## src/rtl/uart_rx_ctrl.sv

```systemverilog
// uart_rx_ctrl: receive-side controller behind a UART receiver.
// Captures one byte per rising edge of rxDone into a show-ahead FIFO,
// drives RTS with hysteresis, keeps sticky overrun/frame-error flags and,
// when UART_RX_CTRL_IDLE_EN is defined, pulses idle after IdleCycles quiet cycles.
module uart_rx_ctrl #(
  parameter int Depth      = 8,
  parameter int RtsHigh    = Depth - 2,
  parameter int RtsLow     = Depth / 2,
  parameter int IdleCycles = 512
) (
  input  logic                   clk,
  input  logic                   reset,
  input  logic [7:0]             rxData,
  input  logic                   rxDone,
  input  logic                   rxErr,
  output logic [7:0]             rdData,
  output logic                   rdValid,
  input  logic                   rdReady,
  output logic [$clog2(Depth):0] count,
  output logic                   rts,
  output logic                   overrun,
  output logic                   frameErr,
  input  logic                   errClr,
  output logic                   idle
);

  localparam int AW = $clog2(Depth);
  localparam int CW = AW + 1;

  logic [7:0]    mem_q [Depth];
  logic [7:0]    mem_d [Depth];
  logic [AW-1:0] wr_ptr_q, wr_ptr_d;
  logic [AW-1:0] rd_ptr_q, rd_ptr_d;
  logic [CW-1:0] count_q, count_d;
  logic          done_q, done_d;
  logic          rts_q, rts_d;
  logic          overrun_q, overrun_d;
  logic          frame_err_q, frame_err_d;

  logic acc;
  logic pop;
  logic full;
  logic drop;
  logic wr_en;

  assign rdValid  = (count_q != '0);
  assign rdData   = rdValid ? mem_q[rd_ptr_q] : 8'h00;
  assign count    = count_q;
  assign rts      = rts_q;
  assign overrun  = overrun_q;
  assign frameErr = frame_err_q;

  // Edge-detect rxDone, arbitrate push/pop/drop and compute next FIFO, RTS and flag state
  always_comb begin
    acc   = rxDone && !done_q;
    full  = (count_q == CW'(Depth));
    pop   = rdValid && rdReady;
    drop  = acc && full && !pop;
    wr_en = acc && !drop;

    done_d   = rxDone;
    mem_d    = mem_q;
    wr_ptr_d = wr_ptr_q;
    rd_ptr_d = rd_ptr_q;
    if (wr_en) begin
      mem_d[wr_ptr_q] = rxData;
      wr_ptr_d        = wr_ptr_q + AW'(1);
    end
    if (pop) begin
      rd_ptr_d = rd_ptr_q + AW'(1);
    end
    count_d = count_q + CW'(wr_en) - CW'(pop);

    rts_d = rts_q;
    if (count_d >= CW'(RtsHigh)) begin
      rts_d = 1'b0;
    end else if (count_d <= CW'(RtsLow)) begin
      rts_d = 1'b1;
    end

    overrun_d = overrun_q;
    if (drop) begin
      overrun_d = 1'b1;
    end else if (errClr) begin
      overrun_d = 1'b0;
    end

    frame_err_d = frame_err_q;
    if (rxErr) begin
      frame_err_d = 1'b1;
    end else if (errClr) begin
      frame_err_d = 1'b0;
    end
  end

  // Register FIFO storage, pointers, occupancy, RTS and sticky flags
  always_ff @(posedge clk) begin
    if (reset) begin
      mem_q       <= '{default: 8'h00};
      wr_ptr_q    <= '0;
      rd_ptr_q    <= '0;
      count_q     <= '0;
      done_q      <= 1'b1;
      rts_q       <= 1'b1;
      overrun_q   <= 1'b0;
      frame_err_q <= 1'b0;
    end else begin
      mem_q       <= mem_d;
      wr_ptr_q    <= wr_ptr_d;
      rd_ptr_q    <= rd_ptr_d;
      count_q     <= count_d;
      done_q      <= done_d;
      rts_q       <= rts_d;
      overrun_q   <= overrun_d;
      frame_err_q <= frame_err_d;
    end
  end

`ifdef UART_RX_CTRL_IDLE_EN
  localparam int IW = $clog2(IdleCycles);

  typedef enum logic {
    S_WAIT,
    S_ACTIVE
  } idle_state_e;

  idle_state_e   state_q, state_d;
  logic [IW-1:0] idle_cnt_q, idle_cnt_d;
  logic          idle_hit;

  assign idle_hit = (state_q == S_ACTIVE) && !acc && (idle_cnt_q == IW'(IdleCycles - 1));

  // Idle state and quiet-cycle counter registers
  always_ff @(posedge clk) begin
    if (reset) begin
      state_q    <= S_WAIT;
      idle_cnt_q <= '0;
    end else begin
      state_q    <= state_d;
      idle_cnt_q <= idle_cnt_d;
    end
  end

  // Next idle state: any accepted byte (re)arms the counter, expiry returns to waiting
  always_comb begin
    state_d    = state_q;
    idle_cnt_d = idle_cnt_q;
    case (state_q)
      S_WAIT: begin
        if (acc) begin
          state_d    = S_ACTIVE;
          idle_cnt_d = '0;
        end
      end
      S_ACTIVE: begin
        if (acc) begin
          idle_cnt_d = '0;
        end else if (idle_hit) begin
          state_d    = S_WAIT;
          idle_cnt_d = '0;
        end else begin
          idle_cnt_d = idle_cnt_q + IW'(1);
        end
      end
      default: begin
        state_d    = S_WAIT;
        idle_cnt_d = '0;
      end
    endcase
  end

  // Single-cycle idle pulse on expiry, suppressed by a same-cycle accept
  always_comb begin
    idle = 1'b0;
    if (idle_hit) begin
      idle = 1'b1;
    end
  end
`else
  assign idle = 1'b0;
`endif

endmodule
```

## config.mk

```make
export PLATFORM = ihp-sg13g2
export DESIGN_NAME = uart_rx_ctrl
export DESIGN_NICKNAME = d
export VERILOG_FILES = /design/src/rtl/uart_rx_ctrl.sv
export SDC_FILE = /design/constraint.sdc
export NUM_CORES = 1
export LEC_CHECK = 0
export ABC_AREA = 1
export BUFFER_PORTS_ARGS = -buffer_cell sg13g2_buf_2
export CORE_ASPECT_RATIO = 0.5
export CORE_MARGIN = 20
export CORE_UTILIZATION = 59
export CTS_CLUSTER_DIAMETER = 40
export DETAILED_ROUTE_END_ITERATION = 16
export PLACE_DENSITY = 0.83
export SLEW_MARGIN = 20
export SYNTH_ARGS = -nofsm -noshare
export SYNTH_HDL_FRONTEND = slang
export SYNTH_SLANG_ARGS = --single-unit
```

## constraint.sdc

```tcl
create_clock -name clk -period 1.88 [get_ports clk]
set_clock_uncertainty 0.15 [all_clocks]
set_input_delay 0.094 -clock clk [delete_from_list [all_inputs] [get_ports clk]]
set_output_delay 0.094 -clock clk [all_outputs]
set_load 0.02 [all_outputs]
```

## Yosys cells after proc, flatten, opt, wreduce, memory -nomap -nowiden

Index checks and enable logic that the tools add are counted.

- Word-level logic and storage cells: 52
- Bits in registers: 78
- Output and inout port bits: 17
- Input port bits: 14

- Mux-type cells: 12
- Equality and inequality tests: 1
- Reductions and logical operators: 13
- Bitwise operators: 2
- Order comparisons: 5
- $add $sub $neg: 4

Operators by type and width:

| cell | number |
|---|---|
| bitwise mux 64 bit | 1 |
| two-way mux 8 bit | 4 |
| binary-select mux 8 bit (select 3 bit) | 1 |
| demux 8 bit (select 3 bit) | 1 |
| greater-or-equal comparator 4 bit, second input constant | 2 |
| inverter 3 -> 4 bit | 2 |
| adder 3 x 1 -> 3 bit, second input constant | 2 |
| logical AND 1 bit | 6 |
| nonzero test 2 bit | 3 |
| two-way mux 1 bit | 5 |
| adder 4 x 1 -> 4 bit | 1 |
| equality test 4 bit, second input constant | 1 |
| greater-or-equal comparator 4 x 3 -> 1 bit, second input constant | 1 |
| less-or-equal comparator 4 x 3 -> 1 bit, second input constant | 1 |
| < comparator 4 x 1 -> 1 bit, second input constant | 1 |
| nonzero test 4 bit | 1 |
| subtractor 4 x 1 -> 4 bit | 1 |
| zero test 1 bit | 3 |

## Logic depth before layout (Yosys ltp)

Gate-level depths: netlist (run 1).

- Word-level depth: 11
- Depth in mapped cells: 12
- Depth with buffers taken out: 12

## Worst setup path before layout (run 1)

No wires, ideal clock.

- Path kind: register to register
- Start: reg count_q[2], in the netlist count[2]
- End: reg rts_q, in the netlist rts
- Data required time: 1.613 ns
- Stages on the path, launching flop included: 10
- Slack: 0.482 ns
- Buffers on the path: 0
- Data arrival time: 1.131 ns
- Period minus slack after synthesis: 1.398 ns
- Setup time: 0.117 ns
- Cells stage by stage: dfrbpq_1 nor2_1 nand3_1 nand3_1 xnor2_1 nor2_1 nand3_1 o21ai_1 nand2_1 nand2_1

- Word-level cells in the longest chain between the ends: 10
- Elaborated cells between the ends (all ways): 14
- Those cells by class: add/sub: 2; order compare: 2; eq/ne: 1; mux: 1; reduce/logical: 8

RTL lines:

| what | RTL line | text |
|---|---|---|
| from (decl) | 34 | `logic [CW-1:0] count_q, count_d;` |
| from (signal assigned) | 111 | `count_q <= count_d;` |
| nonzero test 4 bit | 46 | `assign rdValid = (count_q != '0);` |
| logical AND 1 bit | 57 | `pop = rdValid && rdReady;` |
| zero test 1 bit | 58 | `drop = acc && full && !pop;` |
| logical AND 1 bit | 58 |  |
| zero test 1 bit | 59 | `wr_en = acc && !drop;` |
| logical AND 1 bit | 59 |  |
| adder 4 x 1 -> 4 bit | 72 | `count_d = count_q + CW'(wr_en) - CW'(pop);` |
| subtractor 4 x 1 -> 4 bit * | 72 |  |
| greater-or-equal comparator 4 x 3 -> 1 bit or less-or-equal comparator 4 x 3 -> 1 bit (tied branches) | 75, 77 |  |
| two-way mux 1 bit or nonzero test 2 bit (tied branches) | - |  |
| to (signal assigned) | 113 | `rts_q <= rts_d;` |
| to (decl) | 36 | `logic rts_q, rts_d;` |

Mark *: on every way between the ends. The rest lies on a longest branch, timed or not.
A chain may end at the register's enable or synchronous reset.

## Final worst setup path (run 1)

- Start: reg rd_ptr_q[1]
- End: out rdData[0]

- Word-level cells in the longest chain between the ends: 5

RTL lines:

| what | RTL line | text |
|---|---|---|
| from (decl) | 33 | `logic [AW-1:0] rd_ptr_q, rd_ptr_d;` |
| from (signal assigned) | 110 | `rd_ptr_q <= rd_ptr_d;` |
| inverter 3 -> 4 bit (not written as such) | 47 | `assign rdData = rdValid ? mem_q[rd_ptr_q] : 8'h00;` |
| binary-select mux 8 bit (select 3 bit) | 47 |  |
| two-way mux 8 bit (not written as such) (2 in series) | 47 |  |
| two-way mux 8 bit | 47 |  |
| to (decl) | 16 | `output logic [7:0] rdData,` |

No other way between the ends. The select of a mux whose other input is x is not followed.

==> load_flow_metrics.sql, run 1 <==
INSERT INTO impl_metrics (metric_group, metric, value, unit) VALUES
('finish', 'filler_cells', '429', ''),
('global_route', 'grt_remaining_overflow', '0', ''),
('detailed_routing', 'post_drt_via_cell_ratio', '5.720', ''),
('synthesis', 'synth_area_leaders', 'dfrbpq_1, a21oi_1, o21ai_1', ''),
('pwr', 'max-vdd-ir-drop', '15890', 'µV'),
('clocking', 'cts_htree_levels', '4', ''),
('clocking', 'ctsRootBufferMaster', 'buf_8', ''),
('timing', 'hold-worst-slack', '0.1377', 'ns'),
('detailed_routing', 'drt.antenna.violating_nets', '0', ''),
('clocking', 'path_clk_slew', '0.03', 'ns'),
('timing', 'final-hold-violation-count', '0', ''),
('finish', 'layout_commonest_cell', 'a21oi_1', ''),
('timing', 'final_period_minus_worst_setup_slack', '1.803', 'ns'),
('synthesis', 'yosysTopAreaCell', 'dfrbpq_1', ''),
('global_route', 'grt_first_pass_wirelength', '22570', 'µm'),
('worst_setup_path', 'worst_ep_arrival_time', '1.56', 'ns'),
('die', 'initial_core_utilization', '63.96', '%'),
('timing', 'relSlewSlack', '89.76', '%'),
('timing', 'slew_violations', '0', ''),
('timing', 'grt_setup_unrepaired', 'yes', ''),
('worst_setup_path', 'worst-endpoint-required', '1.64', 'ns'),
('detailed_routing', 'via_count', '3569', ''),
('run', 'timing.max_cap.violations', '0', ''),
('die', 'die_height', '117.7', 'µm'),
('timing', 'drv_fanout', '1', ''),
('place', 'dpl.hpwl', '10310', 'µm'),
('place', 'port_buffers', '29', ''),
('outcome', 'violations', 'max-fanout violations', ''),
('worst_setup_path', 'biggest_cell_delay_along_the_critical_path', '0.28', 'ns'),
('global_route', 'grt_use_total', '8.518', '%'),
('worst_setup_path', 'critPathLaunchType', 'flop', ''),
('synthesis', 'synth-seq-cells', '78', ''),
('synthesis', 'syn-instance-count', '479', ''),
('timing', 'setup_total_negative_slack', '0', 'ns'),
('clocking', 'cts.sink_count', '78', ''),
('finish', 'synthToLayoutAreaGrowth', '25.94', '%'),
('timing', 'layout_worst_path_cycle_share', '95.93', '%'),
('clocking', 'tritoncts', 'done', ''),
('synthesis', 'mappedNetlistArea', '7122', 'µm²'),
('synthesis', 'post_synth.cell_area_avg', '14.87', 'µm²'),
('place', 'gpl.final_weighted_congestion', '0.5005', ''),
('detailed_routing', 'drt_wl_cell', '22.62', 'µm'),
('finish', 'finish.net_count', '638', ''),
('pwr', 'leakage_power', '0.1999', 'µW'),
('detailed_routing', 'detail_route.wirelength', '14110', 'µm'),
('worst_setup_path', 'critPathCaptureType', 'output pin', ''),
('die', 'die_area', '22990', 'µm²'),
('worst_setup_path', 'cells_along_the_critical_path', 'nor2b_1, buf_4, buf_1, nand2_1, nand3_1, and3_1, buf_2', ''),
('clocking', 'cts_resized', '0', ''),
('clocking', 'cts_inserted_buffers', '17', ''),
('die', 'chipWidth', '195.4', 'µm'),
('timing', 'worstMarginPinSlew', '0.2568', 'ns'),
('finish', 'layout-drive-gt1-share', '8.494', '%'),
('timing', 'setup_violations', '0', ''),
('worst_setup_path', 'cp_slowest_cell', 'nor2b_1', ''),
('synthesis', 'yosys_warnings', '1', ''),
('worst_setup_path', 'setup.worst_path.class', 'reg2out', ''),
('clocking', 'clk_path_buf_depth', '2', ''),
('detailed_routing', 'drt_first_pass_iters', '4', ''),
('hold_path', 'worst_hold_path_type', 'reg2reg', ''),
('clocking', 'clk-insertion-delay-late', '0.29', 'ns'),
('detailed_routing', 'drt_iter0_drc', '288', ''),
('finish', 'postLayoutCoreUtil', '80.54', '%'),
('die', 'io_pins', '31', ''),
('clocking', 'post_cts.repair.setup_buffers', '0', ''),
('outcome', 'run_status', 'complete, but fails checks', ''),
('finish', 'layout_common_cells', 'a21oi_1, inv_1, o21ai_1', ''),
('synthesis', 'synth_seq_area_share', '53.66', '%'),
('worst_setup_path', 'critical_path_peak_fanout', '8', ''),
('global_route', 'grt_max_degree', '17', ''),
('finish', 'antennaDiodeCount', '0', ''),
('pwr', 'power_density', '554.6', 'nW/µm²'),
('place', 'cell_total_after_placement', '591', ''),
('worst_setup_path', 'critical_path_buf_inv_count', '3', ''),
('synthesis', 'yosys.cell_types.count', '23', ''),
('global_route', 'initial_antenna_violation_count', '0', ''),
('synthesis', 'synth_top_cell_area_share', '53.66', '%'),
('timing', 'timing.fmax', '554.5', 'MHz'),
('die', 'floorplan.tapcells', '0', ''),
('detailed_routing', 'drc', '0', ''),
('die', 'floorplan.rows', '19', ''),
('global_route', 'grt_pass1_vias', '3585', ''),
('finish', 'stdcell_count', '624', ''),
('die', 'core', '11140', 'µm²'),
('worst_setup_path', 'critical-path-top-delay-family', 'simple AND/OR/NAND/NOR gates', '');
-- layer usage --
metal	track usage [%]	wire [µm]	up-vias
Metal1	-	-	1852
Metal2	21.14	6906	1593
Metal4	0.1377	713	3
Metal5	0	25	-
Metal3	13.71	6469	121
-- registers in the layout, summed over array words and instances, names as in the netlist --
register / count
mem_q: 64
count: 4
rd_ptr_q: 3
wr_ptr_q: 3
done_q: 1
frameErr: 1
overrun: 1
rts: 1
-- Yosys cell counts, drive strengths merged --
cell,count
a21oi,92
and3,8
xnor2,2
nor3,9
nand3,27
nor2,13
and2,1
nand2,30
nand2b,1
o21ai,82
nor2b,4
a22oi,10
dfrbpq,78
buf,37
inv,81
tiehi,1
xor2,1
tielo,1
nand4,1
-- tightest hold or removal path, stage by stage, from the launching register on --
cell and delay (ns):
dfrbpq_1 0.18, inv_1 0.03, a21oi_1 0.05
-- through the flow --
stage	total power [µW]	setup WS (ns)	cell area, µm²
4_1_cts	4982	0.09636	8969
5_1_grt	5131	-0.03703	8969
6_report	4974	0.07652	8969
3_3_place_gp	3135	0.4138	7980
2_1_floorplan	2907	0.4820	7680
3_5_place_dp	3150	0.3223	7980
-- final timing paths --
path	startpoint	end	slack, ns	depth (start not counted)
setup / recovery	rd_ptr_q[1]	rdData[0]	0.08	7
hold / removal	mem_q[56]	mem_q[56]	0.14	2
setup reg to reg	count[2]	mem_q[38]	0.25	10
hold reg to reg	mem_q[56]	mem_q[56]	0.14	2
-- area by class of cell --
class	count	area, µm²	area share (%)
clock buffers	17	749.3	8.355
repair buffers	86	811.0	9.043
tie cells	79	573.4	6.393
multi-input cells	281	2562	28.57
inverters	81	440.9	4.916
flip-flops and latches	78	3821	42.61
clock inverters	2	10.89	0.1214
-- cells by family (layout without fill, tap and decap cells) --
family | Yosys count | after routing | share of synthesized area, %
other | 2 | 79 | 0.2038
XOR/XNOR | 3 | 3 | 0.6115
AO/OA/AOI/OAI | 184 | 184 | 23.84
flip-flops | 78 | 78 | 53.66
AND/OR/NAND/NOR | 94 | 94 | 11.52
buffers and inverters | 118 | 186 | 10.17
-- timing repair --
item | in CTS | in global routing
setup endpoints to repair | 0 | 4
hold endpoints to repair | 73 | 0
hold buffers | 14 | 0
-- power by group --
part           internal [µW]  switching [µW]
sequential              2340            51.6
combinational            279             492
clock                   1270             533
Power figures use the tool's default switching activity.
==> run 2, diff against run 1 <==
--- a/config.mk
+++ b/config.mk
@@ -9,10 +9,10 @@
 export BUFFER_PORTS_ARGS = -buffer_cell sg13g2_buf_2
 export CORE_ASPECT_RATIO = 0.5
 export CORE_MARGIN = 20
-export CORE_UTILIZATION = 59
+export CORE_UTILIZATION = 48
 export CTS_CLUSTER_DIAMETER = 40
 export DETAILED_ROUTE_END_ITERATION = 16
-export PLACE_DENSITY = 0.83
+export PLACE_DENSITY = 0.7
 export SLEW_MARGIN = 20
 export SYNTH_ARGS = -nofsm -noshare
 export SYNTH_HDL_FRONTEND = slang
==> run 2 against run 1 <==
Clock power barely moved. Total power hardly changed. Count of clock-buffer cells in the layout unchanged. Maximum frequency is 3.7% higher. Flip-flop and latch count is the same. Design area barely moved. Sequential power about the same. Via count is 4.0% lower. Register-to-register slack better by 0.03 ns. Setup slack better by 0.065 ns. Critical endpoint is now rdData[1]. Final cell count unchanged. The run still ends with max-fanout violations unresolved. First-iteration DRC count shrank 55%. Highest routed layer unchanged.
==> load_flow_metrics.sql, run 2 (synthesized netlist as in run 1, its figures left out) <==
INSERT INTO impl_metrics (metric_group, metric, value, unit) VALUES
('outcome', 'run_status', 'complete, but fails checks', ''),
('outcome', 'violations', 'max-fanout violations', ''),
('place', 'dpl.hpwl', '10000', 'µm'),
('die', 'die_area', '26770', 'µm²'),
('detailed_routing', 'drt_first_pass_iters', '4', ''),
('place', 'gpl.final_weighted_congestion', '0.5162', ''),
('worst_setup_path', 'destination_of_the_critical_timing_path', 'rdData[1]', ''),
('detailed_routing', 'drc', '0', ''),
('worst_setup_path', 'critical_path_peak_fanout', '8', ''),
('timing', 'drv_fanout', '1', ''),
('worst_setup_path', 'rr_endpoint', 'mem_q[37]', ''),
('finish', 'layout-drive-gt1-share', '8.814', '%'),
('finish', 'stdcell_count', '624', ''),
('die', 'core', '14290', 'µm²'),
('pwr', 'leakage_power', '0.3830', 'µW'),
('clocking', 'cts.sink_count', '78', ''),
('timing', 'final-hold-violation-count', '0', ''),
('detailed_routing', 'detail_route.wirelength', '13390', 'µm'),
('place', 'cell_total_after_placement', '590', ''),
('global_route', 'grt_max_degree', '17', ''),
('clocking', 'ctsRootBufferMaster', 'buf_8', ''),
('finish', 'top_register', 'mem_q', ''),
('detailed_routing', 'metal4_wirelength', '265', 'µm'),
('finish', 'layout_commonest_cell', 'a21oi_1', ''),
('clocking', 'clk-insertion-delay-late', '0.29', 'ns'),
('finish', 'postLayoutCoreUtil', '62.81', '%'),
('timing', 'layout_worst_path_cycle_share', '92.47', '%'),
('die', 'io_pins', '31', ''),
('worst_setup_path', 'worst-endpoint-required', '1.64', 'ns'),
('global_route', 'grt_remaining_overflow', '0', ''),
('pwr', 'max-vdd-ir-drop', '10620', 'µV'),
('finish', 'synthToLayoutAreaGrowth', '26.04', '%'),
('detailed_routing', 'drt_wl_cell', '21.46', 'µm'),
('clocking', 'tritoncts', 'done', ''),
('timing', 'slew_violations', '0', ''),
('die', 'floorplan.tapcells', '0', ''),
('place', 'port_buffers', '29', ''),
('die', 'die_height', '126.1', 'µm'),
('worst_setup_path', 'worst_ep_arrival_time', '1.49', 'ns'),
('global_route', 'grt_first_pass_wirelength', '21460', 'µm'),
('finish', 'largest_register_ffs', '64', ''),
('global_route', 'grt_pass1_vias', '3452', ''),
('clocking', 'cts_inserted_buffers', '17', ''),
('finish', 'finish.net_count', '638', ''),
('worst_setup_path', 'reg2reg_slack', '0.28', 'ns'),
('clocking', 'path_clk_slew', '0.03', 'ns'),
('worst_setup_path', 'rr_worst_depth', '10', ''),
('global_route', 'grt_use_total', '6.993', '%'),
('finish', 'antennaDiodeCount', '0', ''),
('finish', 'layout_common_cells', 'a21oi_1, inv_1, o21ai_1', ''),
('worst_setup_path', 'timing.rr.start', 'count[2]', ''),
('clocking', 'post_cts.repair.setup_buffers', '0', ''),
('detailed_routing', 'via_count', '3426', ''),
('run', 'timing.max_cap.violations', '0', ''),
('timing', 'relSlewSlack', '89.88', '%'),
('hold_path', 'worst_hold_path_type', 'reg2reg', ''),
('timing', 'timing.fmax', '575.2', 'MHz'),
('clocking', 'clk_path_buf_depth', '2', ''),
('die', 'initial_core_utilization', '49.83', '%'),
('detailed_routing', 'drt_iter0_drc', '131', ''),
('detailed_routing', 'drt.antenna.violating_nets', '0', ''),
('detailed_routing', 'metal3_wirelength', '6384', 'µm'),
('timing', 'setup_violations', '0', ''),
('detailed_routing', 'post_drt_via_cell_ratio', '5.490', ''),
('die', 'chipWidth', '212.3', 'µm'),
('die', 'floorplan.rows', '22', ''),
('timing', 'setup_total_negative_slack', '0', 'ns'),
('timing', 'grt_setup_unrepaired', 'no', ''),
('finish', 'filler_cells', '743', ''),
('global_route', 'initial_antenna_violation_count', '0', ''),
('timing', 'worstMarginPinSlew', '0.2536', 'ns'),
('worst_setup_path', 'critPathCaptureType', 'output pin', ''),
('worst_setup_path', 'critPathLaunchType', 'flop', ''),
('pwr', 'power_density', '554.5', 'nW/µm²'),
('worst_setup_path', 'setup.worst_path.class', 'reg2out', ''),
('pwr', 'design_power_total', '4977', 'µW'),
('worst_setup_path', 'timing.critical_path.from', 'rd_ptr_q[1]', ''),
('timing', 'final_period_minus_worst_setup_slack', '1.738', 'ns'),
('detailed_routing', 'metal2Wirelength', '6728', 'µm'),
('clocking', 'cts_htree_levels', '4', '');
[run 2: cell count changes in the layout (fill, tap and decap cells not counted)]
cell           before  now
buf_1              42   39
buf_2              29   32
buf_4               1    0
dlygate4sd3_1      14   15
[run 2: area by class of cell]
class	count	area, µm²	area share [%]
multi-input combinational	281	2562	28.54
clock inverter	2	10.89	0.1213
clock buffer	17	749.3	8.348
timing repair buffer	86	818.3	9.117
inverter	81	440.9	4.912
sequential	78	3821	42.57
tie	79	573.4	6.388
[run 2: where the power goes]
part | total (µW) | internal (µW) | switching, µW
clock network | 1810 | 1270 | 538
logic | 774 | 282 | 492
registers | 2390 | 2340 | 45.9
[run 2: repair_timing]
action | in CTS | in global routing
hold buffers | 15 | 0
endpoints found under the setup margin | 0 | 3
resized for setup | 0 | 2
endpoints found under the hold margin | 75 | 0
[run 2: critical path: stages (launching register included)]
cell	delay, ns
dfrbpq_1	0.29
nor2b_1	0.28
buf_1	0.23
a22oi_1	0.11
nand3_1	0.05
and3_1	0.13
buf_2	0.11
[run 2: worst min-delay path by stage]
stage | startpoint | endpoint | slack [ns] | cells after the start
global placement | rxErr | frameErr | 0.11 | 3
finish | mem_q[35] | mem_q[35] | 0.14 | 2
CTS | mem_q[59] | mem_q[59] | 0.14 | 2
global route | mem_q[25] | mem_q[25] | 0.15 | 2
floorplan | rxErr | frameErr | 0.04 | 2
detailed placement | rxErr | frameErr | 0.11 | 3
[run 2: through the flow]
stage / hold slack (ns) / cell area [µm²] / setup slack (ns)
after floorplan: 0.03854 / 7680 / 0.4820
after global placement: 0.1054 / 7967 / 0.3606
after detailed placement: 0.1141 / 7967 / 0.2871
after CTS: 0.1378 / 8972 / 0.03403
after global routing: 0.1509 / 8976 / 0.007427
final: 0.1357 / 8976 / 0.1415
[run 2: metal layers]
layer,vias up,global-route usage (%),share of wire (%)
Metal1,1855,-,-
Metal2,1507,16.64,50
Metal3,62,11.89,48
Metal4,2,0,2.0
Metal5,-,0,0.097
==> run 3, diff against run 2 <==
--- a/config.mk
+++ b/config.mk
@@ -7,12 +7,13 @@
 export LEC_CHECK = 0
 export ABC_AREA = 1
 export BUFFER_PORTS_ARGS = -buffer_cell sg13g2_buf_2
+export CAP_MARGIN = 20
 export CORE_ASPECT_RATIO = 0.5
 export CORE_MARGIN = 20
-export CORE_UTILIZATION = 48
+export CORE_UTILIZATION = 55
 export CTS_CLUSTER_DIAMETER = 40
 export DETAILED_ROUTE_END_ITERATION = 16
-export PLACE_DENSITY = 0.7
+export PLACE_DENSITY = 0.78
 export SLEW_MARGIN = 20
 export SYNTH_ARGS = -nofsm -noshare
 export SYNTH_HDL_FRONTEND = slang
==> run 3 against run 2 <==
Wire length is 3.5% higher. Global-route usage grew 1.2 points. Clock power about the same. Sequential share of layout area shrank 0.13 points. Critical endpoint is now rdData[0]. Flip-flop and latch count stayed put. First-iteration DRC count grew 62%. Count of clock-buffer cells in the layout unchanged. Design area grew 0.30%. Sequential power barely moved. Maximum frequency shrank 0.28%. Final cell count up 0.48%. The run still ends with max-fanout violations unresolved.
==> load_flow_metrics.sql, run 3 (synthesized netlist as in run 1, its figures left out) <==
INSERT INTO impl_metrics (metric_group, metric, value, unit) VALUES
('outcome', 'run_status', 'complete, but fails checks', ''),
('outcome', 'violations', 'max-fanout violations', ''),
('worst_setup_path', 'critPathLaunchType', 'flop', ''),
('die', 'floorplan.rows', '20', ''),
('worst_setup_path', 'biggest_cell_delay_along_the_critical_path', '0.24', 'ns'),
('worst_setup_path', 'cp_slowest_cell', 'dfrbpq_1', ''),
('timing', 'drv_fanout', '1', ''),
('detailed_routing', 'drt_iter0_drc', '212', ''),
('clocking', 'ctsRootBufferMaster', 'buf_8', ''),
('place', 'worst_case_setup_slack_after_placement', '0.2828', 'ns'),
('clocking', 'cts_inserted_buffers', '17', ''),
('finish', 'top_register', 'mem_q', ''),
('die', 'core', '12120', 'µm²'),
('global_route', 'grt_remaining_overflow', '0', ''),
('detailed_routing', 'drt_wl_cell', '22.10', 'µm'),
('die', 'io_pins', '31', ''),
('worst_setup_path', 'critical_path_peak_fanout', '8', ''),
('global_route', 'initial_antenna_violation_count', '0', ''),
('timing', 'final_period_minus_worst_setup_slack', '1.743', 'ns'),
('timing', 'timing.fmax', '573.6', 'MHz'),
('global_route', 'grt_pass1_vias', '3566', ''),
('pwr', 'max-vdd-ir-drop', '5977', 'µV'),
('finish', 'finish.net_count', '641', ''),
('pwr', 'power_density', '552.2', 'nW/µm²'),
('finish', 'largest_register_ffs', '64', ''),
('place', 'place_area', '8014', 'µm²'),
('finish', 'synthToLayoutAreaGrowth', '26.42', '%'),
('place', 'dpl.hpwl', '10230', 'µm'),
('die', 'die_area', '24200', 'µm²'),
('global_route', 'grt_first_pass_wirelength', '22330', 'µm'),
('die', 'chipWidth', '200.9', 'µm'),
('clocking', 'tritoncts', 'done', ''),
('detailed_routing', 'post_drt_via_cell_ratio', '5.671', ''),
('worst_setup_path', 'setup.worst_path.class', 'reg2out', ''),
('detailed_routing', 'drc', '0', ''),
('finish', 'layout-drive-gt1-share', '9.091', '%'),
('detailed_routing', 'drt_first_pass_iters', '4', ''),
('detailed_routing', 'detail_route.wirelength', '13860', 'µm'),
('finish', 'layout_commonest_cell', 'a21oi_1', ''),
('worst_setup_path', 'cells_along_the_critical_path', 'buf_1, buf_1, a21oi_1, o21ai_1, nand3_1, and3_1, buf_2', ''),
('detailed_routing', 'drt.antenna.violating_nets', '0', ''),
('die', 'initial_core_utilization', '58.76', '%'),
('worst_setup_path', 'worst_ep_arrival_time', '1.50', 'ns'),
('global_route', 'grt_use_total', '8.163', '%'),
('timing', 'slew_violations', '0', ''),
('clocking', 'cts.sink_count', '78', ''),
('finish', 'layout_common_cells', 'a21oi_1, inv_1, o21ai_1', ''),
('detailed_routing', 'via_count', '3556', ''),
('hold_path', 'min_path_cells', '2', ''),
('worst_setup_path', 'path_common_cell', 'buf_1', ''),
('place', 'gpl.final_weighted_congestion', '0.4933', ''),
('worst_setup_path', 'worst-endpoint-required', '1.64', 'ns'),
('timing', 'relSlewSlack', '86.87', '%'),
('timing', 'worstMarginPinSlew', '0.3291', 'ns'),
('finish', 'post-route-cell-area', '9003', 'µm²'),
('global_route', 'grt_max_degree', '17', ''),
('clocking', 'path_clk_slew', '0.03', 'ns'),
('die', 'floorplan.tapcells', '0', ''),
('worst_setup_path', 'critPathCaptureType', 'output pin', ''),
('worst_setup_path', 'rr_worst_depth', '7', ''),
('timing', 'final-hold-violation-count', '0', ''),
('pwr', 'design_power_total', '4971', 'µW'),
('finish', 'antennaDiodeCount', '0', ''),
('place', 'port_buffers', '29', ''),
('run', 'timing.max_cap.violations', '0', ''),
('timing', 'layout_worst_path_cycle_share', '92.73', '%'),
('finish', 'postLayoutCoreUtil', '74.28', '%'),
('die', 'die_height', '120.5', 'µm'),
('pwr', 'leakage_power', '0.2560', 'µW'),
('timing', 'setup_total_negative_slack', '0', 'ns'),
('timing', 'setup_violations', '0', ''),
('clocking', 'clk-insertion-delay-late', '0.29', 'ns'),
('clocking', 'clk_path_buf_depth', '2', ''),
('timing', 'layout_setup_ws', '0.1366', 'ns'),
('clocking', 'cts_htree_levels', '4', ''),
('timing', 'grt_setup_unrepaired', 'no', ''),
('hold_path', 'worst_hold_path_type', 'reg2reg', '');
==> run 3: changes by cell type in the layout (fill, tap and decap cells not counted), sizes merged <==
cell	change
buf	+4
dlygate4sd3	-1
==> run 3: area by class of cell <==
| cell class | instances | area, µm² |
|---|---|---|
| Fill cell | 526 | 3117 |
| Multi-Input combinational cell | 281 | 2562 |
| Sequential cell | 78 | 3821 |
| Inverter | 81 | 440.9 |
| Clock inverter | 2 | 10.89 |
| Timing Repair Buffer | 89 | 845.5 |
| Tie cell | 79 | 573.4 |
| Clock buffer | 17 | 749.3 |
==> run 3: worst max-delay path: cells and delay by family, from the launching register on <==
| kind | cells | cell delay, ns |
|---|---|---|
| and+or+nand+nor | 2 | 0.24 |
| DFF | 1 | 0.24 |
| AOI/OAI and AO/OA | 2 | 0.17 |
| buffers and inverters | 3 | 0.56 |
==> run 3: worst paths after layout <==
check	slack, ns	end	start
setup / recovery	0.14	rdData[0]	rd_ptr_q[1]
hold / removal	0.14	mem_q[27]	mem_q[27]
setup reg to reg	0.26	mem_q[9]	count[2]
hold reg to reg	0.14	mem_q[27]	mem_q[27]
==> run 3: power breakdown <==
group          switching, µW  internal (µW)
clock network            529           1270
logic                    496            283
registers               45.3           2340
total                   1070           3900
==> run 3: metrics by stage <==
stage / std cells / hold slack (ns)
after floorplan: 556 / 0.03854
after global placement: 594 / 0.09988
after detailed placement: 594 / 0.1046
after CTS: 627 / 0.1370
after global routing: 627 / 0.1467
final: 627 / 0.1356
==> run 3: what timing repair did <==
item	CTS	global route
gates resized for setup	0	0
setup buffers	0	0
hold buffers	14	0
hold endpoints to repair	74	0
==> run 3: metal layers <==
metal / up-vias / track usage [%] / share of wire [%] / routed length [µm]
Metal5: - / 0 / 0.18 / 25
Metal4: 2 / 0.1512 / 3.1 / 436
Metal2: 1604 / 19.66 / 50 / 6986
Metal3: 80 / 13.57 / 46 / 6410
Metal1: 1870 / - / - / -
